This design was run with modified .lib files in place of the original ASAP7 PDK's. Gate delays, capacitances and power were changed (see the excerpt below), so these are not the results of the original ASAP7. The PDK's .lef, .gds and wire RC files are unchanged.

**src/rtl/pipe_hazard_ctrl_pkg.sv**
```systemverilog
// Shared constants and types for the DE-side hazard controller.
// Holds the state encoding and the AGEX/WB-to-DE field layouts.
package pipe_hazard_ctrl_pkg;

    localparam int unsigned NREGS        = 32;
    localparam int unsigned REGNOBITS    = 5;
    localparam int unsigned MAX_INFLIGHT = 3;
    localparam int unsigned CNTBITS      = 2;
    localparam int unsigned PERFBITS     = 32;

    typedef enum logic {
        HZ_RUN   = 1'b0,
        HZ_DRAIN = 1'b1
    } hz_state_e;

    localparam int unsigned AGEX_TO_DE_W = 1;
    localparam int unsigned WB_TO_DE_W   = REGNOBITS + 2;

    typedef struct packed {
        logic br_mispred;
    } from_agex_to_de_t;

    typedef struct packed {
        logic                 valid;
        logic                 wr_reg;
        logic [REGNOBITS-1:0] wregno;
    } from_wb_to_de_t;

endpackage

```
**src/rtl/pipe_hazard_ctrl_hz_scoreboard.sv**
```systemverilog
// Per-register in-flight write counters with three read ports.
// x0 has no storage: it reads as zero and issues/retires to it are dropped.
module hz_scoreboard #(
    parameter int unsigned NREGS     = 32,
    parameter int unsigned REGNOBITS = 5,
    parameter int unsigned CNTBITS   = 2
) (
    input  logic                 clk,
    input  logic                 reset,
    input  logic                 inc_en,
    input  logic [REGNOBITS-1:0] inc_reg,
    input  logic                 dec_en,
    input  logic [REGNOBITS-1:0] dec_reg,
    input  logic [REGNOBITS-1:0] rd_a,
    input  logic [REGNOBITS-1:0] rd_b,
    input  logic [REGNOBITS-1:0] rd_c,
    output logic [CNTBITS-1:0]   cnt_a,
    output logic [CNTBITS-1:0]   cnt_b,
    output logic [CNTBITS-1:0]   cnt_c,
    output logic                 sb_empty,
    output logic                 sb_err
);
    import pipe_hazard_ctrl_pkg::*;

    logic [CNTBITS-1:0] cnt_q [1:NREGS-1];
    logic [NREGS-1:1]   inc_vec;
    logic [NREGS-1:1]   dec_vec;
    logic               dec_zero;

    always_comb begin
        cnt_a    = '0;
        cnt_b    = '0;
        cnt_c    = '0;
        sb_empty = 1'b1;
        dec_zero = 1'b0;
        inc_vec  = '0;
        dec_vec  = '0;
        for (int unsigned r = 1; r < NREGS; r++) begin
            inc_vec[r] = inc_en && (inc_reg == REGNOBITS'(r));
            dec_vec[r] = dec_en && (dec_reg == REGNOBITS'(r));
            if (rd_a == REGNOBITS'(r)) cnt_a = cnt_q[r];
            if (rd_b == REGNOBITS'(r)) cnt_b = cnt_q[r];
            if (rd_c == REGNOBITS'(r)) cnt_c = cnt_q[r];
            if (cnt_q[r] != '0) sb_empty = 1'b0;
            // A matching issue in the same cycle covers the retire, so no underflow
            if (dec_vec[r] && !inc_vec[r] && cnt_q[r] == '0) dec_zero = 1'b1;
        end
    end

    always_ff @(posedge clk or posedge reset) begin
        if (reset) begin
            for (int unsigned r = 1; r < NREGS; r++) cnt_q[r] <= '0;
            sb_err <= 1'b0;
        end else begin
            for (int unsigned r = 1; r < NREGS; r++) begin
                if (inc_vec[r] && !dec_vec[r])
                    cnt_q[r] <= cnt_q[r] + 1'b1;
                else if (dec_vec[r] && !inc_vec[r] && cnt_q[r] != '0)
                    cnt_q[r] <= cnt_q[r] - 1'b1;
            end
            if (dec_zero) sb_err <= 1'b1;
        end
    end

endmodule

```
**src/rtl/pipe_hazard_ctrl.sv**
```systemverilog
// DE-side hazard controller: RAW/WAW stalls, fence drain and mispredict flush.
// Stall/issue/flush are same-cycle combinational; the FSM and perf counter are registered.
module pipe_hazard_ctrl #(
    parameter int unsigned NREGS        = pipe_hazard_ctrl_pkg::NREGS,
    parameter int unsigned REGNOBITS    = pipe_hazard_ctrl_pkg::REGNOBITS,
    parameter int unsigned MAX_INFLIGHT = pipe_hazard_ctrl_pkg::MAX_INFLIGHT,
    parameter int unsigned CNTBITS      = pipe_hazard_ctrl_pkg::CNTBITS,
    parameter int unsigned PERFBITS     = pipe_hazard_ctrl_pkg::PERFBITS
) (
    input  logic                 clk,
    input  logic                 reset,
    input  logic                 de_valid,
    input  logic                 de_use_rs1,
    input  logic                 de_use_rs2,
    input  logic [REGNOBITS-1:0] de_rs1,
    input  logic [REGNOBITS-1:0] de_rs2,
    input  logic                 de_wr_reg,
    input  logic [REGNOBITS-1:0] de_wregno,
    input  logic                 de_is_fence,
    input  logic                 agex_br_mispred,
    input  logic                 wb_valid,
    input  logic                 wb_wr_reg,
    input  logic [REGNOBITS-1:0] wb_wregno,
    output logic                 stall_de,
    output logic                 de_issue,
    output logic                 flush_de,
    output logic                 flush_fe,
    output logic                 sb_empty,
    output logic                 sb_err,
    output logic [PERFBITS-1:0]  stall_cycles
);
    import pipe_hazard_ctrl_pkg::*;

    hz_state_e          state_q;
    from_agex_to_de_t   agex_in;
    from_wb_to_de_t     wb_in;
    logic [CNTBITS-1:0] rs1_cnt, rs2_cnt, wr_cnt;
    logic               raw, waw_full, mispred, issue_wr;

    assign agex_in = from_agex_to_de_t'(agex_br_mispred);
    assign wb_in   = {wb_valid, wb_wr_reg, wb_wregno};

    hz_scoreboard #(
        .NREGS     (NREGS),
        .REGNOBITS (REGNOBITS),
        .CNTBITS   (CNTBITS)
    ) u_sb (
        .clk      (clk),
        .reset    (reset),
        .inc_en   (issue_wr),
        .inc_reg  (de_wregno),
        .dec_en   (wb_in.valid && wb_in.wr_reg),
        .dec_reg  (wb_in.wregno),
        .rd_a     (de_rs1),
        .rd_b     (de_rs2),
        .rd_c     (de_wregno),
        .cnt_a    (rs1_cnt),
        .cnt_b    (rs2_cnt),
        .cnt_c    (wr_cnt),
        .sb_empty (sb_empty),
        .sb_err   (sb_err)
    );

    always_comb begin
        mispred  = agex_in.br_mispred;
        raw      = (de_use_rs1 && de_rs1 != '0 && rs1_cnt != '0) ||
                   (de_use_rs2 && de_rs2 != '0 && rs2_cnt != '0);
        waw_full = de_wr_reg && de_wregno != '0 && wr_cnt == CNTBITS'(MAX_INFLIGHT);
        stall_de = 1'b0;
        de_issue = 1'b0;
        flush_de = 1'b0;
        flush_fe = 1'b0;
        // Handshakes are held quiet while reset is asserted, whatever DE presents
        if (!reset) begin
            if (state_q == HZ_DRAIN)
                stall_de = !sb_empty && !mispred;
            else
                stall_de = de_valid && (raw || waw_full || (de_is_fence && !sb_empty)) && !mispred;
            de_issue = de_valid && !stall_de && !mispred;
            flush_de = mispred;
            flush_fe = mispred;
        end
        issue_wr = de_issue && de_wr_reg && de_wregno != '0;
    end

    always_ff @(posedge clk or posedge reset) begin
        if (reset) begin
            state_q      <= HZ_RUN;
            stall_cycles <= '0;
        end else begin
            case (state_q)
                HZ_RUN:
                    if (de_valid && de_is_fence && !sb_empty && !mispred) state_q <= HZ_DRAIN;
                HZ_DRAIN:
                    if (mispred || sb_empty) state_q <= HZ_RUN;
                default:
                    state_q <= HZ_RUN;
            endcase
            if (stall_de && stall_cycles != '1) stall_cycles <= stall_cycles + 1'b1;
        end
    end

endmodule

```
**config.mk**
```make
export PLATFORM = asap7
export DESIGN_NAME = pipe_hazard_ctrl
export DESIGN_NICKNAME = d
export VERILOG_FILES = /design/src/rtl/pipe_hazard_ctrl_pkg.sv /design/src/rtl/pipe_hazard_ctrl_hz_scoreboard.sv /design/src/rtl/pipe_hazard_ctrl.sv
export SDC_FILE = /design/constraint.sdc
export NUM_CORES = 1
export LEC_CHECK = 0
export BUFFER_PORTS_ARGS = -buffer_cell BUFx2_ASAP7_75t_R
export CAP_MARGIN = 10
export CORE_MARGIN = 1
export CORE_UTILIZATION = 35
export CORNER = WC
export DETAILED_ROUTE_END_ITERATION = 10
export PLACE_DENSITY_LB_ADDON = 0.3
export SLEW_MARGIN = 20
export SYNTH_ARGS = -nofsm -noshare
export SYNTH_HDL_FRONTEND = slang
export SYNTH_SLANG_ARGS = --single-unit
export WC_NLDM_LIB_FILES = /design/modified/asap7sc7p5t_AO_RVT_SS_nldm_211120.lib /design/modified/asap7sc7p5t_INVBUF_RVT_SS_nldm_220122.lib /design/modified/asap7sc7p5t_OA_RVT_SS_nldm_211120.lib /design/modified/asap7sc7p5t_SIMPLE_RVT_SS_nldm_211120.lib /design/modified/asap7sc7p5t_SEQ_RVT_SS_nldm_220123.lib
```
**constraint.sdc**
```tcl
# times in ps, capacitances in fF
create_clock -name clk -period 1110 [get_ports clk]
set_input_delay 55.5 -clock clk [delete_from_list [all_inputs] [get_ports clk]]
set_output_delay 55.5 -clock clk [all_outputs]
set_load 0.5 [all_outputs]
```
**asap7_excerpts/config.mk**
```make
# Excerpt of asap7/config.mk
# The design's config.mk overrides what is set with ?=.
export DONT_USE_CELLS          = *x1p*_ASAP7* *xp*_ASAP7*
export DONT_USE_CELLS          += SDF* ICG*
export MIN_ROUTING_LAYER       ?= M2
export MIN_CLK_ROUTING_LAYER   ?= M4
export MAX_ROUTING_LAYER       ?= M7
```
**asap7_excerpts/tech.lef**
```lef
# Excerpt of asap7/lef/asap7_tech_1x_201209.lef
LAYER M2
  TYPE ROUTING ;
  DIRECTION HORIZONTAL ;
  WIDTH 0.018 ;
  PITCH 0.045 0.036 ;
END M2
LAYER M3
  TYPE ROUTING ;
  DIRECTION VERTICAL ;
  PITCH 0.036 ;
  WIDTH 0.018 ;
END M3
LAYER M4
  TYPE ROUTING ;
  DIRECTION HORIZONTAL ;
  PITCH 0.048 ;
  WIDTH 0.024 ;
END M4
LAYER M5
  TYPE ROUTING ;
  DIRECTION VERTICAL ;
  PITCH 0.048 ;
  WIDTH 0.024 ;
END M5
LAYER M6
  TYPE ROUTING ;
  DIRECTION HORIZONTAL ;
  PITCH 0.064 ;
  WIDTH 0.032 ;
END M6
LAYER M7
  TYPE ROUTING ;
  DIRECTION VERTICAL ;
  PITCH 0.064 ;
  WIDTH 0.032 ;
  TYPE ROUTING ;
  DIRECTION VERTICAL ;
END M7
# Excerpt of asap7/lef/asap7sc7p5t_28_R_1x_220121a.lef
SITE asap7sc7p5t
  CLASS CORE ;
  SIZE 0.054 BY 0.270 ;
END asap7sc7p5t
```
**asap7_excerpts/setRC.tcl**
```tcl
# Excerpt of asap7/setRC.tcl
# Resistance in kohm and capacitance in fF, per um of wire. Final timing uses extracted values instead.
set_layer_rc -layer M2 -resistance 4.62311E-02 -capacitance 1.84542E-01
set_layer_rc -layer M3 -resistance 3.63251E-02 -capacitance 1.53955E-01
set_layer_rc -layer M4 -resistance 2.03083E-02 -capacitance 1.89434E-01
set_layer_rc -layer M5 -resistance 1.93005E-02 -capacitance 1.71593E-01
set_layer_rc -layer M6 -resistance 1.18619E-02 -capacitance 1.76146E-01
set_layer_rc -layer M7 -resistance 1.25311E-02 -capacitance 1.47030E-01
set_wire_rc -signal -resistance 3.23151E-02 -capacitance 1.73323E-01
set_wire_rc -clock -resistance 5.13971E-02 -capacitance 1.44549E-01
```
**asap7_excerpts/modified/cells.lib**
```liberty
/* modified .lib: these are not the original PDK's values */
/* Excerpt of the modified library that the flow read. Cells: for some kinds of gate, the type with
   the most total area after synthesis of run 1. Some cells of the worst setup path after synthesis
   of run 1 are included. Delay tables are given for some arcs of that path, cut to the rows and
   columns near its slews and loads. Of an arc's conditions, only those that set its delay on the
   path are kept. The other tables are samples, cut to their first index points. Units and nominal
   conditions, the same in each file, are given once. Everything else is left out. */
/* /design/modified/asap7sc7p5t_AO_RVT_SS_nldm_211120.lib (modified) */
library (asap7sc7p5t_AO_RVT_SS_nldm_211120) {
  delay_model : table_lookup;
  capacitive_load_unit (1,ff);
  leakage_power_unit : "1pW";
  time_unit : "1ps";
  voltage_unit : "1V";
  nom_voltage : 0.63;
  lu_table_template (delay_template_7x7_x1) {
    variable_1 : input_net_transition;
    variable_2 : total_output_net_capacitance;
  }
  power_lut_template (power_template_7x7_x1) {
    variable_1 : input_transition_time;
    variable_2 : total_output_net_capacitance;
  }
  cell (AO21x1_ASAP7_75t_R) {
    area : 0.08748;
    leakage_power () {
      value : 1037.12;
    }
    pin (Y) {
      direction : output;
      function : "(A1 * A2) + (B)";
      internal_power () {
        related_pin : "B";
        when : "(!A1 * !A2)";
        rise_power (power_template_7x7_x1) {
          index_1 ("5, 10");
          index_2 ("0.72, 1.44, 2.88");
          values ( \
            "0.0478891, 0.0494601, 0.0506607", \
            "0.0465019, 0.0481337, 0.0494477" \
          );
        }
      }
    }
    pin (A1) {
      direction : input;
      capacitance : 0.42704;
    }
    pin (A2) {
      direction : input;
      capacitance : 0.438449;
    }
    pin (B) {
      direction : input;
      capacitance : 0.439187;
    }
  }
  cell (AOI221x1_ASAP7_75t_R) {
    area : 0.20412;
    pin (Y) {
      direction : output;
      function : "(!A1 * !B1 * !C) + (!A1 * !B2 * !C) + (!A2 * !B1 * !C) + (!A2 * !B2 * !C)";
      timing () {
        related_pin : "C";
        timing_sense : negative_unate;
        timing_type : combinational;
        when : "(A1 * !A2 * B1 * !B2)";
        cell_rise (delay_template_7x7_x1) {
          index_1 ("20, 40");
          index_2 ("0.72, 1.44");
          values ( \
            "21.4068, 28.0047", \
            "26.3178, 33.4815" \
          );
        }
      }
    }
    pin (A1) {
      direction : input;
      capacitance : 0.681333;
    }
    pin (A2) {
      direction : input;
      capacitance : 0.643854;
    }
    pin (B1) {
      direction : input;
      capacitance : 0.682371;
    }
    pin (B2) {
      direction : input;
      capacitance : 0.649253;
    }
    pin (C) {
      direction : input;
      capacitance : 0.677795;
    }
  }
}
/* /design/modified/asap7sc7p5t_INVBUF_RVT_SS_nldm_220122.lib (modified) */
library (asap7sc7p5t_INVBUF_RVT_SS_nldm_211120) {
  lu_table_template (delay_template_7x7_x1) {
    variable_1 : input_net_transition;
    variable_2 : total_output_net_capacitance;
  }
  cell (BUFx2_ASAP7_75t_R) {
    area : 0.0729;
    leakage_power () {
      value : 1716.17;
    }
    pin (Y) {
      direction : output;
      function : "A";
    }
    pin (A) {
      direction : input;
      capacitance : 0.36468;
    }
  }
  cell (BUFx6f_ASAP7_75t_R) {
    area : 0.1458;
    pin (Y) {
      direction : output;
      function : "A";
      timing () {
        related_pin : "A";
        timing_sense : positive_unate;
        timing_type : combinational;
        cell_rise (delay_template_7x7_x1) {
          index_1 ("20, 40, 80");
          index_2 ("2.88, 5.76, 11.52");
          values ( \
            "35.7437, 40.8897, 50.0188", \
            "44.7706, 49.8839, 59.1445", \
            "57.4896, 62.8693, 72.2615" \
          );
        }
      }
    }
    pin (A) {
      direction : input;
      capacitance : 0.805853;
    }
  }
  cell (INVx1_ASAP7_75t_R) {
    area : 0.04374;
    leakage_power () {
      value : 544.512;
    }
    pin (Y) {
      direction : output;
      function : "!A";
      timing () {
        related_pin : "A";
        timing_sense : negative_unate;
        timing_type : combinational;
        cell_rise (delay_template_7x7_x1) {
          index_1 ("5, 10, 20");
          index_2 ("0.72, 1.44, 2.88");
          values ( \
            "8.84307, 13.0147, 21.252", \
            "10.4179, 14.6183, 22.8651", \
            "13.5369, 17.8256, 26.0909" \
          );
        }
      }
    }
    pin (A) {
      direction : input;
      capacitance : 0.555615;
    }
  }
}
/* /design/modified/asap7sc7p5t_OA_RVT_SS_nldm_211120.lib (modified) */
library (asap7sc7p5t_OA_RVT_SS_nldm_211120) {
  lu_table_template (delay_template_7x7_x1) {
    variable_1 : input_net_transition;
    variable_2 : total_output_net_capacitance;
  }
  cell (OA211x2_ASAP7_75t_R) {
    area : 0.11664;
    pin (Y) {
      direction : output;
      function : "(A1 * B * C) + (A2 * B * C)";
      timing () {
        related_pin : "A2";
        timing_sense : positive_unate;
        timing_type : combinational;
        cell_fall (delay_template_7x7_x1) {
          index_1 ("20, 40");
          index_2 ("1.44, 2.88");
          values ( \
            "53.5019, 59.7251", \
            "59.4147, 65.6374" \
          );
        }
      }
    }
    pin (A1) {
      direction : input;
      capacitance : 0.420842;
    }
    pin (A2) {
      direction : input;
      capacitance : 0.447705;
    }
    pin (B) {
      direction : input;
      capacitance : 0.339396;
    }
    pin (C) {
      direction : input;
      capacitance : 0.348895;
    }
  }
  cell (OAI21x1_ASAP7_75t_R) {
    area : 0.11664;
    leakage_power () {
      value : 2348.33;
    }
    pin (Y) {
      direction : output;
      function : "(!A1 * !A2) + (!B)";
    }
    pin (A1) {
      direction : input;
      capacitance : 0.956263;
    }
    pin (A2) {
      direction : input;
      capacitance : 0.813161;
    }
    pin (B) {
      direction : input;
      capacitance : 1.08583;
    }
  }
}
/* /design/modified/asap7sc7p5t_SIMPLE_RVT_SS_nldm_211120.lib (modified) */
library (asap7sc7p5t_SIMPLE_RVT_SS_nldm_211120) {
  lu_table_template (delay_template_7x7_x1) {
    variable_1 : input_net_transition;
    variable_2 : total_output_net_capacitance;
  }
  power_lut_template (power_template_7x7_x1) {
    variable_1 : input_transition_time;
    variable_2 : total_output_net_capacitance;
  }
  cell (AND3x1_ASAP7_75t_R) {
    area : 0.08748;
    leakage_power () {
      value : 964.992;
    }
    pin (Y) {
      direction : output;
      function : "(A * B * C)";
    }
    pin (A) {
      direction : input;
      capacitance : 0.466368;
    }
    pin (B) {
      direction : input;
      capacitance : 0.434463;
    }
    pin (C) {
      direction : input;
      capacitance : 0.433792;
    }
  }
  cell (AND5x1_ASAP7_75t_R) {
    area : 0.11664;
    pin (Y) {
      direction : output;
      function : "(A * B * C * D * E)";
      timing () {
        related_pin : "E";
        timing_sense : positive_unate;
        timing_type : combinational;
        cell_rise (delay_template_7x7_x1) {
          index_1 ("20, 40, 80");
          index_2 ("5.76, 11.52, 23.04");
          values ( \
            "131.856, 184.377, 287.127", \
            "136.378, 188.912, 291.648", \
            "143.969, 196.52, 299.277" \
          );
        }
      }
    }
    pin (A) {
      direction : input;
      capacitance : 0.40887;
    }
    pin (B) {
      direction : input;
      capacitance : 0.368123;
    }
    pin (C) {
      direction : input;
      capacitance : 0.366998;
    }
    pin (D) {
      direction : input;
      capacitance : 0.366753;
    }
    pin (E) {
      direction : input;
      capacitance : 0.39907;
    }
  }
  cell (NAND2x1_ASAP7_75t_R) {
    area : 0.08748;
    leakage_power () {
      value : 1387.06;
    }
    pin (Y) {
      direction : output;
      function : "(!A) + (!B)";
    }
    pin (A) {
      direction : input;
      capacitance : 0.749168;
    }
    pin (B) {
      direction : input;
      capacitance : 0.7488;
    }
  }
  cell (NAND2x2_ASAP7_75t_R) {
    area : 0.1458;
    pin (Y) {
      direction : output;
      function : "(!A) + (!B)";
      timing () {
        related_pin : "B";
        timing_sense : negative_unate;
        timing_type : combinational;
        cell_fall (delay_template_7x7_x1) {
          index_1 ("10, 20, 40");
          index_2 ("1.44, 2.88");
          values ( \
            "11.2537, 14.6446", \
            "14.2618, 18.0237", \
            "18.3251, 23.5474" \
          );
        }
      }
    }
    pin (A) {
      direction : input;
      capacitance : 1.45089;
    }
    pin (B) {
      direction : input;
      capacitance : 1.54787;
    }
  }
  cell (NOR2x1_ASAP7_75t_R) {
    area : 0.08748;
    leakage_power () {
      value : 1082.02;
    }
    pin (Y) {
      direction : output;
      function : "(!A * !B)";
      timing () {
        related_pin : "A";
        timing_sense : negative_unate;
        timing_type : combinational;
        cell_rise (delay_template_7x7_x1) {
          index_1 ("5, 10, 20");
          index_2 ("0.72, 1.44, 2.88");
          values ( \
            "21.3354, 28.45, 42.5241", \
            "23.8325, 30.9999, 45.1318", \
            "28.1554, 35.3764, 49.5942" \
          );
        }
      }
    }
    pin (A) {
      direction : input;
      capacitance : 0.770968;
    }
    pin (B) {
      direction : input;
      capacitance : 0.783636;
    }
  }
  cell (OR3x1_ASAP7_75t_R) {
    area : 0.08748;
    leakage_power () {
      value : 1237.79;
    }
    pin (Y) {
      direction : output;
      function : "(A) + (B) + (C)";
      internal_power () {
        related_pin : "C";
        rise_power (power_template_7x7_x1) {
          index_1 ("5, 10, 20");
          index_2 ("0.72, 1.44, 2.88");
          values ( \
            "0.0448864, 0.0464963, 0.0477662", \
            "0.0439892, 0.0455997, 0.046955", \
            "0.0417889, 0.0431445, 0.0445734" \
          );
        }
      }
    }
    pin (A) {
      direction : input;
      capacitance : 0.411884;
    }
    pin (B) {
      direction : input;
      capacitance : 0.383177;
    }
    pin (C) {
      direction : input;
      capacitance : 0.383568;
    }
  }
  cell (OR4x1_ASAP7_75t_R) {
    area : 0.10206;
    pin (Y) {
      direction : output;
      function : "(A) + (B) + (C) + (D)";
      timing () {
        related_pin : "C";
        timing_sense : positive_unate;
        timing_type : combinational;
        cell_fall (delay_template_7x7_x1) {
          index_1 ("10, 20");
          index_2 ("0.72, 1.44, 2.88");
          values ( \
            "69.3347, 77.038, 89.3541", \
            "71.6147, 79.3093, 91.6294" \
          );
        }
      }
    }
    pin (A) {
      direction : input;
      capacitance : 0.415491;
    }
    pin (B) {
      direction : input;
      capacitance : 0.38241;
    }
    pin (C) {
      direction : input;
      capacitance : 0.37939;
    }
    pin (D) {
      direction : input;
      capacitance : 0.39371;
    }
  }
  cell (TIEHIx1_ASAP7_75t_R) {
    area : 0.04374;
    leakage_power () {
      value : 0.767394;
    }
    pin (H) {
      direction : output;
      function : "1";
    }
  }
  cell (XNOR2x2_ASAP7_75t_R) {
    area : 0.16038;
    leakage_power () {
      value : 2951.96;
    }
    pin (Y) {
      direction : output;
      function : "(A * B) + (!A * !B)";
      timing () {
        related_pin : "A";
        timing_sense : positive_unate;
        timing_type : combinational;
        when : "B";
        cell_rise (delay_template_7x7_x1) {
          index_1 ("5, 10");
          index_2 ("1.44, 2.88");
          values ( \
            "30.6146, 36.2645", \
            "31.8851, 37.5371" \
          );
        }
      }
    }
    pin (A) {
      direction : input;
      capacitance : 0.676643;
    }
    pin (B) {
      direction : input;
      capacitance : 0.644093;
    }
  }
}
/* /design/modified/asap7sc7p5t_SEQ_RVT_SS_nldm_220123.lib (modified) */
library (asap7sc7p5t_SEQ_RVT_SS_nldm_220123) {
  lu_table_template (delay_template_7x7) {
    variable_1 : input_net_transition;
    variable_2 : total_output_net_capacitance;
  }
  power_lut_template (passive_power_template_7x1) {
    variable_1 : input_transition_time;
  }
  cell (DFFASRHQNx1_ASAP7_75t_R) {
    area : 0.37908;
    leakage_power () {
      value : 3483.82;
    }
    pin (QN) {
      direction : output;
      function : "IQN";
      timing () {
        related_pin : "CLK";
        timing_sense : non_unate;
        timing_type : rising_edge;
        cell_rise (delay_template_7x7) {
          index_1 ("5, 10");
          index_2 ("0.72, 1.44");
          values ( \
            "78.4275, 86.8836", \
            "80.3432, 88.8145" \
          );
        }
      }
    }
    pin (CLK) {
      direction : input;
      capacitance : 0.316807;
      internal_power () {
        when : "(!D * !RESETN * !SETN * !QN)";
        rise_power (passive_power_template_7x1) {
          index_1 ("5, 10");
          values ( \
            "0.129483, 0.128525" \
          );
        }
      }
    }
    pin (D) {
      direction : input;
      capacitance : 0.385302;
    }
    pin (RESETN) {
      direction : input;
      capacitance : 0.513938;
    }
    pin (SETN) {
      direction : input;
      capacitance : 0.749279;
    }
    ff (IQN,IQNN) {
      clear : "!SETN";
      clocked_on : "CLK";
      next_state : "!D";
      preset : "!RESETN";
    }
  }
}
```
# results with the modified .lib
[Word level (Yosys, flattened, before mapping)]
Index checks and enable logic that the tools add are counted.
Storage, ports and cells
  output and inout port bits: 38
  register bits after elaboration: 96
Operators by class
  $add $sub $neg: 63
  eq/ne operators: 126
  muxes and demuxes: 225
  bitwise operators: 1
  reduce and logical (&&, ||, !) cells: 372
Operators by type and width (count)
  == test 5 bit (second input constant): 64
  two-way mux 2 bit: 155
  logical AND 1 bit: 205
  == test 5 x 4 -> 1 bit (second input constant): 32
  nonzero test 2 bit: 64
  == test 5 x 3 -> 1 bit (second input constant): 16
  two-way mux 1 bit: 69
  logical NOT 1 bit: 65
  adder 2 x 1 -> 2 bit (second input constant): 31
  logical NOT 2 bit: 31
  subtractor 2 x 1 -> 2 bit (second input constant): 31
  == test 5 x 2 -> 1 bit (second input constant): 8
  adder 32 x 1 -> 32 bit (second input constant): 1
  != test 32 bit (second input constant): 1
  == test 5 x 1 -> 1 bit (second input constant): 4
  nonzero test 5 bit: 3
  logical OR 1 bit: 4
  == test 2 bit (second input constant): 1
  case mux 1 bit (2 select lines): 1
  NOT 1 bit: 1

[Logic depth before layout (Yosys ltp)]
Gate-level depths: netlist of run 1.
  depth in word-level cells: 82
  gate-level depth with buffers: 17
  mapped depth without buffers: 13

[Hierarchy]
A second synthesis of run 1 with hierarchy kept.
Second synthesis, totals
  cell total of the unflattened synthesis: 1108
  area total of the unflattened synthesis: 131.133 µm²
By module, submodules not included
  hz_scoreboard: times used 1, cells an instance 925, area each 103.926 µm²
  pipe_hazard_ctrl: times used 1, cells an instance 183, area each 27.206 µm²

[Least setup slack after synthesis of run 1]
No wires, ideal clock.
  path type: reg2reg
  start: register u_sb.cnt_q[20] (netlist name)
  end: register u_sb.sb_err
  slack: 162.9 ps
  data arrival time: 934.5 ps
  clock period less this slack: 947.1 ps
  stages on the path, launching flop included: 15
  setup time: 12.6 ps
  path through: DFFASRHQNx1 BUFx6f AND4x1 AND5x1 AND5x1 AND5x1 AND5x2 AOI211x1 BUFx6f OR4x1 OA211x2 AOI221x1 AND5x1 AND5x2 NAND2x2
RTL lines
  from (decl): RTL line pipe_hazard_ctrl_hz_scoreboard.sv:25  | logic [CNTBITS-1:0] cnt_q [1:NREGS-1];
  from (signal, indexed assignment): RTL line pipe_hazard_ctrl_hz_scoreboard.sv:57  | cnt_q[r] <= cnt_q[r] + 1'b1;
  from (signal, indexed assignment): RTL line pipe_hazard_ctrl_hz_scoreboard.sv:59  | cnt_q[r] <= cnt_q[r] - 1'b1;
  nonzero test 2 bit *: RTL line pipe_hazard_ctrl_hz_scoreboard.sv:44  | if (cnt_q[r] != '0) sb_empty = 1'b0;
  two-way mux 1 bit * (11 in series): RTL line pipe_hazard_ctrl_hz_scoreboard.sv:44
  via sb_empty: RTL line pipe_hazard_ctrl.sv:28  | output logic sb_empty,
  logical NOT 1 bit *: RTL line pipe_hazard_ctrl.sv:76, pipe_hazard_ctrl.sv:78
  logical AND 1 bit: RTL line pipe_hazard_ctrl.sv:78  | stall_de = de_valid && (raw || waw_full || (de_is_fence && !sb_empty)) && !mispred;
  logical OR 1 bit: RTL line pipe_hazard_ctrl.sv:78
  logical AND 1 bit (2 in series): RTL line pipe_hazard_ctrl.sv:78
  two-way mux 1 bit *: RTL line pipe_hazard_ctrl.sv:75  | if (state_q == HZ_DRAIN)
  (+2 left out)
  logical AND 1 bit * (2 in series): RTL line pipe_hazard_ctrl.sv:79  | de_issue = de_valid && !stall_de && !mispred;
  two-way mux 1 bit *: RTL line pipe_hazard_ctrl.sv:74  | if (!reset) begin
  logical AND 1 bit * (2 in series): RTL line pipe_hazard_ctrl.sv:83  | issue_wr = de_issue && de_wr_reg && de_wregno != '0;
  logical AND 1 bit: RTL line pipe_hazard_ctrl_hz_scoreboard.sv:39  | inc_vec[r] = inc_en && (inc_reg == REGNOBITS'(r));
  logical NOT 1 bit: RTL line pipe_hazard_ctrl_hz_scoreboard.sv:46  | if (dec_vec[r] && !inc_vec[r] && cnt_q[r] == '0) dec_zero = 1'b1;
  logical AND 1 bit (2 in series): RTL line pipe_hazard_ctrl_hz_scoreboard.sv:46
  two-way mux 1 bit (30 in series): RTL line pipe_hazard_ctrl_hz_scoreboard.sv:46
  two-way mux 1 bit *: RTL line pipe_hazard_ctrl_hz_scoreboard.sv:46
  to (signal assigned): RTL line pipe_hazard_ctrl_hz_scoreboard.sv:53  | sb_err <= 1'b0;
  to (signal assigned): RTL line pipe_hazard_ctrl_hz_scoreboard.sv:61  | if (dec_zero) sb_err <= 1'b1;
  to (decl): RTL line pipe_hazard_ctrl_hz_scoreboard.sv:21  | output logic sb_err
The timed path passes the listed nets; every way through them passes the cells marked *. The select of a mux whose other input is x is not followed.
A chain may end at the register's enable or synchronous reset.

[Worst setup path after layout of run 1]
  start: register u_sb.cnt_q[2] (netlist name)
  end: register u_sb.cnt_q[44] (netlist name)
On the way
  cells in the longest elaborated chain, start to end: 22
RTL lines
  two-way mux 2 bit (on tied branches) (2 in series): RTL line pipe_hazard_ctrl_hz_scoreboard.sv:41, pipe_hazard_ctrl_hz_scoreboard.sv:42
  nonzero test 2 bit (on tied branches): RTL line pipe_hazard_ctrl.sv:66, pipe_hazard_ctrl.sv:67
  logical AND 1 bit (on tied branches): RTL line pipe_hazard_ctrl.sv:66, pipe_hazard_ctrl.sv:67
  logical OR 1 bit: RTL line pipe_hazard_ctrl.sv:66  | raw = (de_use_rs1 && de_rs1 != '0 && rs1_cnt != '0) ||
  logical OR 1 bit (2 in series): RTL line pipe_hazard_ctrl.sv:78
  logical AND 1 bit (2 in series): RTL line pipe_hazard_ctrl.sv:78
  two-way mux 1 bit *: RTL line pipe_hazard_ctrl.sv:75
  two-way mux 1 bit *: RTL line pipe_hazard_ctrl.sv:74
  logical NOT 1 bit *: RTL line pipe_hazard_ctrl.sv:79
  logical AND 1 bit * (2 in series): RTL line pipe_hazard_ctrl.sv:79
  two-way mux 1 bit *: RTL line pipe_hazard_ctrl.sv:74
  logical AND 1 bit * (2 in series): RTL line pipe_hazard_ctrl.sv:83
  logical AND 1 bit *: RTL line pipe_hazard_ctrl_hz_scoreboard.sv:39
  logical NOT 1 bit: RTL line pipe_hazard_ctrl_hz_scoreboard.sv:58  | else if (dec_vec[r] && !inc_vec[r] && cnt_q[r] != '0)
  logical AND 1 bit (2 in series): RTL line pipe_hazard_ctrl_hz_scoreboard.sv:58
  nonzero test 2 bit (no line)
Every way passes the cells marked *; elsewhere a longest branch is shown, timed or not. The select of a mux whose other input is x is not followed.

[Use of the excerpt's cells after synthesis of run 1]
Instances and area
  DFFASRHQNx1: count 96, total area 36.392 µm²
  OR3x1: count 110, total area 9.623 µm²
  AO21x1: count 91, total area 7.961 µm²
  BUFx2: count 94, total area 6.853 µm²
  OAI21x1: count 50, total area 5.832 µm²
  NAND2x1: count 61, total area 5.336 µm²
  INVx1: count 111, total area 4.855 µm²
  AND3x1: count 54, total area 4.724 µm²
  NOR2x1: count 54, total area 4.724 µm²
  XNOR2x2: count 29, total area 4.651 µm²
  OR4x1: count 40, total area 4.082 µm²
  OA211x2: count 25, total area 2.916 µm²
  AND5x1: count 24, total area 2.799 µm²
  BUFx6f: count 5, total area 0.729 µm²
  AOI221x1: count 2, total area 0.408 µm²
  NAND2x2: count 1, total area 0.146 µm²
  TIEHIx1: count 1, total area 0.044 µm²
  types not in the excerpt (22): count 264, total area 29.670 µm²
  all cells: count 1112, total area 131.745 µm²

[Worst setup path after synthesis of run 1, arc by arc]
No wires, ideal clock.
Launch
  path type: reg2reg
  clock arrival at the launching flip-flop: 0.0 ps
Arc by arc
  DFFASRHQNx1: pins CLK to QN, edges rise to rise, input transition 0.0 ps, load 0.81 fF, cell delay 77.5 ps
  BUFx6f: pins A to Y, edges rise to rise, input transition 32.6 ps, load 3.67 fF, cell delay 42.8 ps
  AND4x1: pins D to Y, edges rise to rise, input transition 21.4 ps, load 0.40 fF, cell delay 60.8 ps
  AND5x1: pins E to Y, edges rise to rise, input transition 25.9 ps, load 0.37 fF, cell delay 84.0 ps
  AND5x1: pins C to Y, edges rise to rise, input transition 29.3 ps, load 0.37 fF, cell delay 82.5 ps
  AND5x1: pins C to Y, edges rise to rise, input transition 29.0 ps, load 0.79 fF, cell delay 86.2 ps
  AND5x2: pins A to Y, edges rise to rise, input transition 37.0 ps, load 1.17 fF, cell delay 73.7 ps
  AOI211x1: pins B to Y, edges rise to fall, input transition 33.4 ps, load 1.74 fF, cell delay 25.3 ps
  BUFx6f: pins A to Y, edges fall to fall, input transition 49.8 ps, load 3.48 fF, cell delay 53.3 ps
  OR4x1: pins C to Y, edges fall to fall, input transition 20.0 ps, load 1.64 fF, cell delay 81.0 ps
  OA211x2: pins A2 to Y, edges fall to fall, input transition 39.2 ps, load 0.68 fF, cell delay 55.9 ps
  AOI221x1: pins C to Y, edges fall to rise, input transition 21.0 ps, load 0.40 fF, cell delay 18.7 ps
  AND5x1: pins E to Y, edges rise to rise, input transition 28.7 ps, load 0.74 fF, cell delay 88.0 ps
  AND5x2: pins E to Y, edges rise to rise, input transition 35.7 ps, load 1.55 fF, cell delay 90.8 ps
  NAND2x2: pins B to Y, edges rise to fall, input transition 36.8 ps, load 0.38 fF, cell delay 14.0 ps
End of the path
  data arrival time: 934.5 ps
  data required time: 1097.4 ps
  slack: 162.9 ps

# results with the modified .lib
==> impl_metrics.json, run 1 <==
{
  "via_count": 11608,
  "syn_to_final_growth_pct": 9.550,
  "cp_max_fo": 15,
  "synth_area_sq_um": 131.7,
  "slew_headroom_pct": 30.89,
  "core_sq_um": 370.6,
  "place_area_sq_um": 142.2,
  "grt_overflow": 0,
  "die_x_microns": 21.40,
  "cts_tree": "built",
  "path_common_cell": "AND5x1",
  "irDropWorstVdd_mv": 0.6965,
  "start_util_pct": 35.55,
  "startpoint_type": "flip-flop",
  "holdWs_ps": 32.06,
  "grt_pass1_wl_mm": 5.889,
  "ff2ff_path_depth": 12,
  "seq_area_sq_um": 36.39,
  "synth_cells": 1112,
  "synth_seq_cells": 96,
  "ys_types": 39,
  "power_w": 0.0001800,
  "clk_latency_ps": 136,
  "clk_pin_slew_ps": 60,
  "skew_ps": 12.72,
  "grt_max_degree": 66,
  "cts.path.max_buffers": 2,
  "r2r-start": "u_sb.cnt_q[2]$_DFFE_PP0P_",
  "fin_setup_tns_ps": 0,
  "cp.arrival_ps": 1172,
  "cp_data_required_time_ps": 1216,
  "syn_area_per_cell_sq_um": 0.1185,
  "synth-seq-area-share_pct": 27.62,
  "finalWirelength_mm": 4.083,
  "r2r_end": "u_sb.cnt_q[44]$_DFFE_PP0P_",
  "tightest_slew_ps": 221.1,
  "cts_sinks": 96,
  "dieArea_sq_um": 458.0,
  "drt-wirelength-per-cell_microns": 2.980,
  "via_per_inst": 8.473,
  "crit_path_cell_trace": "AND4x1, AND5x1, AND5x1, AND5x1, AND5x2, AOI211x1, INVx1, AND3x1, NAND2x1, OR3x1, OA211x2, NOR2x1",
  "reg2reg_slack_ps": 44,
  "rsz0062_at_grt": "no",
  "dpl_worst_slack_ps": 58.81,
  "gp_congestion": 0.6622,
  "crit_path_max_incr_delay_ps": 156,
  "critPathCaptureType": "flip-flop",
  "max_freq_mhz": 938.4,
  "worst_slack_ps": 44.33,
  "cp_num_buf_inv": 1,
  "cpMaxStageDelayCell": "AND3x1",
  "pin_count": 68,
  "synth_area_leader_cell": "DFFASRHQNx1",
  "ys_top_cells_by_count": "111 x INVx1, 110 x OR3x1, 96 x DFFASRHQNx1",
  "port_buffers": 67,
  "criticalPathCategory": "flip-flop to flip-flop",
  "final_nets": 1253,
  "hpwl_mm": 3.082,
  "antennaDiodeCount": 0,
  "yosys_warnings": 1,
  "drt_iter0_markers": 356,
  "die_height_microns": 21.40,
  "worstHoldPathType": "input pin to asynchronous set/reset pin",
  "final_max_slew_viol_count": 0,
  "cts_root_buf": "BUFx4",
  "fin_crit_ps": 1066,
  "status": "finished clean",
  "fin_area_sq_um": 144.3,
  "grt_pass1_vias": 9659,
  "drc": 0,
  "grt_use_total_pct": 10.45,
  "maxCapViolations": 0,
  "htree_num_levels": 3,
  "num_rows": 71,
  "setup_viol": 0,
  "multi_input_area_sq_um": 82.61,
  "ant_nets": 0,
  "hold_viol_final": 0,
  "numCtsBuffers": 9,
  "yosysMostFrequentCell": "INVx1",
  "drive_gt1_share_pct": 26.47,
  "fin_crit_sh_pct": 96.01,
  "synth-main-ff-cell": "DFFASRHQNx1",
  "drtPass1Iterations": 5,
  "synthArstFlopShare_pct": 100.0,
  "fillers": 1905,
  "critPathTopFamily": "simple AND/OR/NAND/NOR gates",
  "post_cts_resized": 0,
  "p_per_area_mw_per_mm2": 1247,
  "netlist_top_cells_area": "DFFASRHQNx1 28%, OR3x1 7.3%, AO21x1 6.0%",
  "p_leak_nw": 1392,
  "synth_top_cell_area_share_pct": 27.62
}
==> sequential cells by signal, indices dropped and copies added, names as in the netlist <==
register	count
u_sb.cnt_q	62
stall_cycles	32
u_sb.sb_err	1
state_q	1
==> stage by stage <==
| step | utilization (%) | cells |
|---|---|---|
| final | 38.94 | 1370 |
| after global routing | 38.94 | 1370 |
| after global placement | 38.37 | 1349 |
| after detailed placement | 38.37 | 1349 |
| after floorplan | - | 1207 |
| after CTS | 38.94 | 1370 |
==> repair_timing <==
action,4_1_cts,5_1_grt
hold endpoints to repair,34,0
setup buffers,0,0
hold buffers,5,0
==> cells by family after synthesis <==
family / count (synthesis) / share of synthesized area (%)
AND/OR/NAND/NOR: 493 / 35.26
AO/OA/AOI/OAI: 279 / 23.79
buffers and inverters: 213 / 9.639
flip-flops: 96 / 27.62
XOR/XNOR: 30 / 3.652
other: 1 / 0.03320
==> report_power, final <==
group | leakage [nW] | total (W) | internal, W | switching (W)
logic | 1150 | 0.0000685 | 0.0000310 | 0.0000363
clock network | 21.2 | 0.0000390 | 0.0000130 | 0.0000260
registers | 223 | 0.0000725 | 0.0000519 | 0.0000203
==> placed cells by master (no fill, tap or decap), types with 2 or more instances in the layout <==
master / netlist / routed
AOI221x1: 2 / 2
BUFx6f: 5 / 35
OA211x2: 25 / 25
NAND3x1: 4 / 4
AOI21x1: 35 / 35
AO211x2: 2 / 2
AND3x1: 54 / 54
AO21x1: 91 / 91
OR4x1: 40 / 40
OR3x1: 110 / 110
OA22x2: 4 / 4
AO31x2: 2 / 2
AND5x1: 24 / 24
AOI22x1: 5 / 5
NOR2x1: 54 / 54
AO32x1: 5 / 5
INVx1: 111 / 110
AND2x2: 51 / 51
TIEHIx1: 1 / 96
NAND2x1: 61 / 61
BUFx4: 0 / 9
OA33x2: 16 / 16
AO221x1: 8 / 8
AND5x2: 2 / 2
OR5x1: 29 / 29
OAI22x1: 2 / 2
DFFASRHQNx1: 96 / 96
AND4x1: 25 / 25
OA21x2: 29 / 29
XNOR2x2: 29 / 29
OAI21x1: 50 / 50
BUFx2: 94 / 72
OR2x2: 37 / 37
INVx3: 0 / 3
==> metal layers <==
layer / vias to the layer above / share of wire (%) / track usage [%] / wire length [microns]
M7: - / 0 / 0 / 0
M6: 0 / 0.024 / 0 / 1
M5: 3 / 3.3 / 2.443 / 133
M4: 103 / 13 / 3.443 / 525
M3: 981 / 47 / 20.33 / 1928
M2: 6404 / 37 / 24.78 / 1494
M1: 4117 / - / - / -
==> worst reg2reg max path, stage delays in order (launching register included) <==
cell         delay (ps)
DFFASRHQNx1         105
AND4x1               68
AND5x1               91
AND5x1               86
AND5x1               90
AND5x2               79
AOI211x1             44
INVx1                63
AND3x1              156
NAND2x1              76
OR3x1                86
OA211x2              65
NOR2x1               28
==> how the worst max path moves through the flow <==
| stage | start | to | slack [ps] | cells past startpoint |
|---|---|---|---|---|
| after floorplan | u_sb.cnt_q[20]$_DFFE_PP0P_ | u_sb.sb_err$_DFFE_PP0P_ | 163 | 14 |
| after global placement | de_wregno[4] | u_sb.cnt_q[44]$_DFFE_PP0P_ | 73 | 14 |
| after detailed placement | de_wregno[4] | u_sb.cnt_q[44]$_DFFE_PP0P_ | 59 | 14 |
| after CTS | u_sb.cnt_q[2]$_DFFE_PP0P_ | u_sb.cnt_q[44]$_DFFE_PP0P_ | 63 | 12 |
| after global routing | u_sb.cnt_q[2]$_DFFE_PP0P_ | u_sb.cnt_q[44]$_DFFE_PP0P_ | 30 | 12 |
| final | u_sb.cnt_q[2]$_DFFE_PP0P_ | u_sb.cnt_q[44]$_DFFE_PP0P_ | 44 | 12 |
==> cell type report <==
class                   count  share of cell area, %
well taps                 142                  2.869
multi-input cells         802                  57.24
clock inverters             7                 0.5758
repair buffers            107                  7.172
clock buffers               9                 0.6364
flip-flops and latches     96                  25.21
tie cells                  96                  2.909
inverters                 111                  3.384
(Power assumes the default switching activity.)
==> run 2, diff against run 1 <==
==> constraint.sdc (replaced) <==
# times in ps, capacitances in fF
create_clock -name clk -period 925 [get_ports clk]
set_input_delay 46.25 -clock clk [delete_from_list [all_inputs] [get_ports clk]]
set_output_delay 46.25 -clock clk [all_outputs]
set_load 0.5 [all_outputs]
# results with the modified .lib
==> run 2 against run 1 <==
The flow now finishes with violations (setup timing); hold slack lost 18 ps; sequential power increased by 14%; cell count is 7.7% higher; combinational power is 50% higher; largest power group is now combinational cells.
==> impl_metrics.json, run 2 (synthesized netlist as in run 1, its figures left out) <==
{
  "status": "finished, violations left",
  "violations": "setup timing",
  "reg2reg_slack_ps": -30,
  "final_cell_mix": "142 x BUFx6f, 109 x INVx1, 109 x OR3x1",
  "seq_power_share_pct": 35.2,
  "htree_num_levels": 3,
  "cts_root_buf": "BUFx4",
  "fin_crit_sh_pct": 103.2,
  "grt_use_total_pct": 10.87,
  "critPathCaptureType": "flip-flop",
  "drc": 0,
  "finalWirelength_mm": 4.196,
  "irDropWorstVdd_mv": 0.5337,
  "cp_max_fo": 6,
  "startpoint_type": "flip-flop",
  "grt_overflow": 0,
  "final_common_cell": "BUFx6f",
  "drt_iter0_markers": 392,
  "seq_area_sq_um": 36.39,
  "worstHoldPathType": "input pin to asynchronous set/reset pin",
  "multi_input_area_sq_um": 83.09,
  "hpwl_mm": 3.268,
  "switching_share_pct": 44.02,
  "largest_reg_flops": 62,
  "grt_pass1_vias": 10346,
  "ant_nets": 0,
  "fin_setup_tns_ps": -270.7,
  "antennaDiodeCount": 0,
  "die_height_microns": 21.40,
  "cp.arrival_ps": 1068,
  "numCtsBuffers": 9,
  "switchingPower_w": 0.0001033,
  "reg_top3": "u_sb.cnt_q: 62 flops, stall_cycles: 32 flops",
  "drtPass1Iterations": 4,
  "fin_crit_ps": 954.7,
  "final_max_slew_viol_count": 0,
  "cts_sinks": 96,
  "start_util_pct": 35.55,
  "drive_gt1_share_pct": 32.68,
  "r2r_end": "u_sb.cnt_q[50]$_DFFE_PP0P_",
  "grt_pass1_wl_mm": 6.084,
  "r2r-start": "u_sb.cnt_q[21]$_DFFE_PP0P_",
  "hold_viol_final": 0,
  "grt_max_degree": 69,
  "holdWs_ps": 13.78,
  "gp_congestion": 0.6492,
  "final_nets": 1359,
  "pin_count": 68,
  "cts.path.max_buffers": 2,
  "core_sq_um": 370.6,
  "syn_to_final_growth_pct": 21.93,
  "combPwrFrac_pct": 44.1,
  "largest_register": "u_sb.cnt_q",
  "num_rows": 71,
  "slew_headroom_pct": 39.74,
  "tightest_slew_ps": 192.8,
  "die_x_microns": 21.40,
  "cp_data_required_time_ps": 1038,
  "clk_pin_slew_ps": 62,
  "port_buffers": 67,
  "via_per_inst": 8.177,
  "skew_ps": 11.03,
  "fillers": 1893,
  "dieArea_sq_um": 458.0,
  "criticalPathCategory": "flip-flop to flip-flop",
  "rsz0062_at_grt": "yes",
  "worst_slack_ps": -29.69,
  "ff2ff_path_depth": 13,
  "p_per_area_mw_per_mm2": 1460,
  "p_clk_share_pct": 20.7,
  "p_int_w": 0.0001295,
  "via_count": 12069,
  "post-route-util_pct": 43.35,
  "max_freq_mhz": 1047,
  "maxCapViolations": 0,
  "fin_area_sq_um": 160.6,
  "cts_tree": "built",
  "clk_latency_ps": 141,
  "setup_viol": 21,
  "p_leak_nw": 1792,
  "place_area_sq_um": 156.1,
  "drt-wirelength-per-cell_microns": 2.843
}
-- run 2: power groups by stage --
| stage | sequential (W) | clock [W] | combinational, W |
|---|---|---|---|
| CTS | 0.0000821 | 0.0000491 | 0.000102 |
| global route | 0.0000835 | 0.0000523 | 0.000108 |
| floorplan | 0.0000723 | 0 | 0.0000704 |
| global placement | 0.0000835 | 0 | 0.0000992 |
| finish | 0.0000825 | 0.0000486 | 0.000103 |
| detailed placement | 0.0000836 | 0 | 0.0000997 |
-- run 2: layout make-up --
type / instances / area share (%)
Clock buffer: 9 / 0.5718
Timing Repair Buffer: 213 / 16.13
Tie cell: 96 / 2.614
Inverter: 111 / 3.050
Sequential cell: 96 / 22.65
Multi-Input combinational cell: 802 / 51.72
Tap cell: 142 / 2.578
Clock inverter: 7 / 0.6807
-- run 2: metrics by stage --
stage | instances | total power [W] | setup WS, ps
3_3_place_gp | 1444 | 0.0001827 | -15.50
3_5_place_dp | 1444 | 0.0001834 | -27.04
2_1_floorplan | 1207 | 0.0001426 | -2.270
4_1_cts | 1471 | 0.0002330 | -28.63
6_report | 1476 | 0.0002346 | -29.69
5_1_grt | 1476 | 0.0002437 | -50.17
-- run 2: routing by layer --
metal / wire [microns] / track usage (%) / up-vias
M7: 0 / 0 / -
M4: 550 / 3.469 / 98
M1: - / - / 4329
M6: 3 / 0 / 0
M2: 1506 / 25.27 / 6597
M3: 1991 / 21.30 / 1042
M5: 144 / 3.019 / 3
-- run 2: worst max-delay path by stage --
stage,start,end
after floorplan,u_sb.cnt_q[20]$_DFFE_PP0P_,u_sb.sb_err$_DFFE_PP0P_
after global placement,u_sb.cnt_q[2]$_DFFE_PP0P_,u_sb.sb_err$_DFFE_PP0P_
after detailed placement,u_sb.cnt_q[2]$_DFFE_PP0P_,u_sb.sb_err$_DFFE_PP0P_
after CTS,u_sb.cnt_q[2]$_DFFE_PP0P_,u_sb.cnt_q[50]$_DFFE_PP0P_
after global routing,u_sb.cnt_q[21]$_DFFE_PP0P_,u_sb.cnt_q[50]$_DFFE_PP0P_
final,u_sb.cnt_q[21]$_DFFE_PP0P_,u_sb.cnt_q[50]$_DFFE_PP0P_
-- run 2: timing repair --
item | 4_1_cts | 5_1_grt
pin swaps | 17 | 27
hold buffers | 3 | 0
cloned | 3 | 0
setup buffers | 5 | 5
hold endpoints to repair | 31 | 0
resized for setup | 6 | 8
endpoints found under the setup margin | 13 | 39
-- run 2: worst max-delay path: stages, from the launching register on --
cell,delay (ps)
DFFASRHQNx1,106
AND4x1,67
AND5x1,80
AND5x1,82
AND5x1,90
AND5x2,78
AOI211x1,29
BUFx6f,57
OR3x2,85
BUFx6f,60
OR3x1,73
NAND2x1,35
AND3x1,58
AO21x1,23
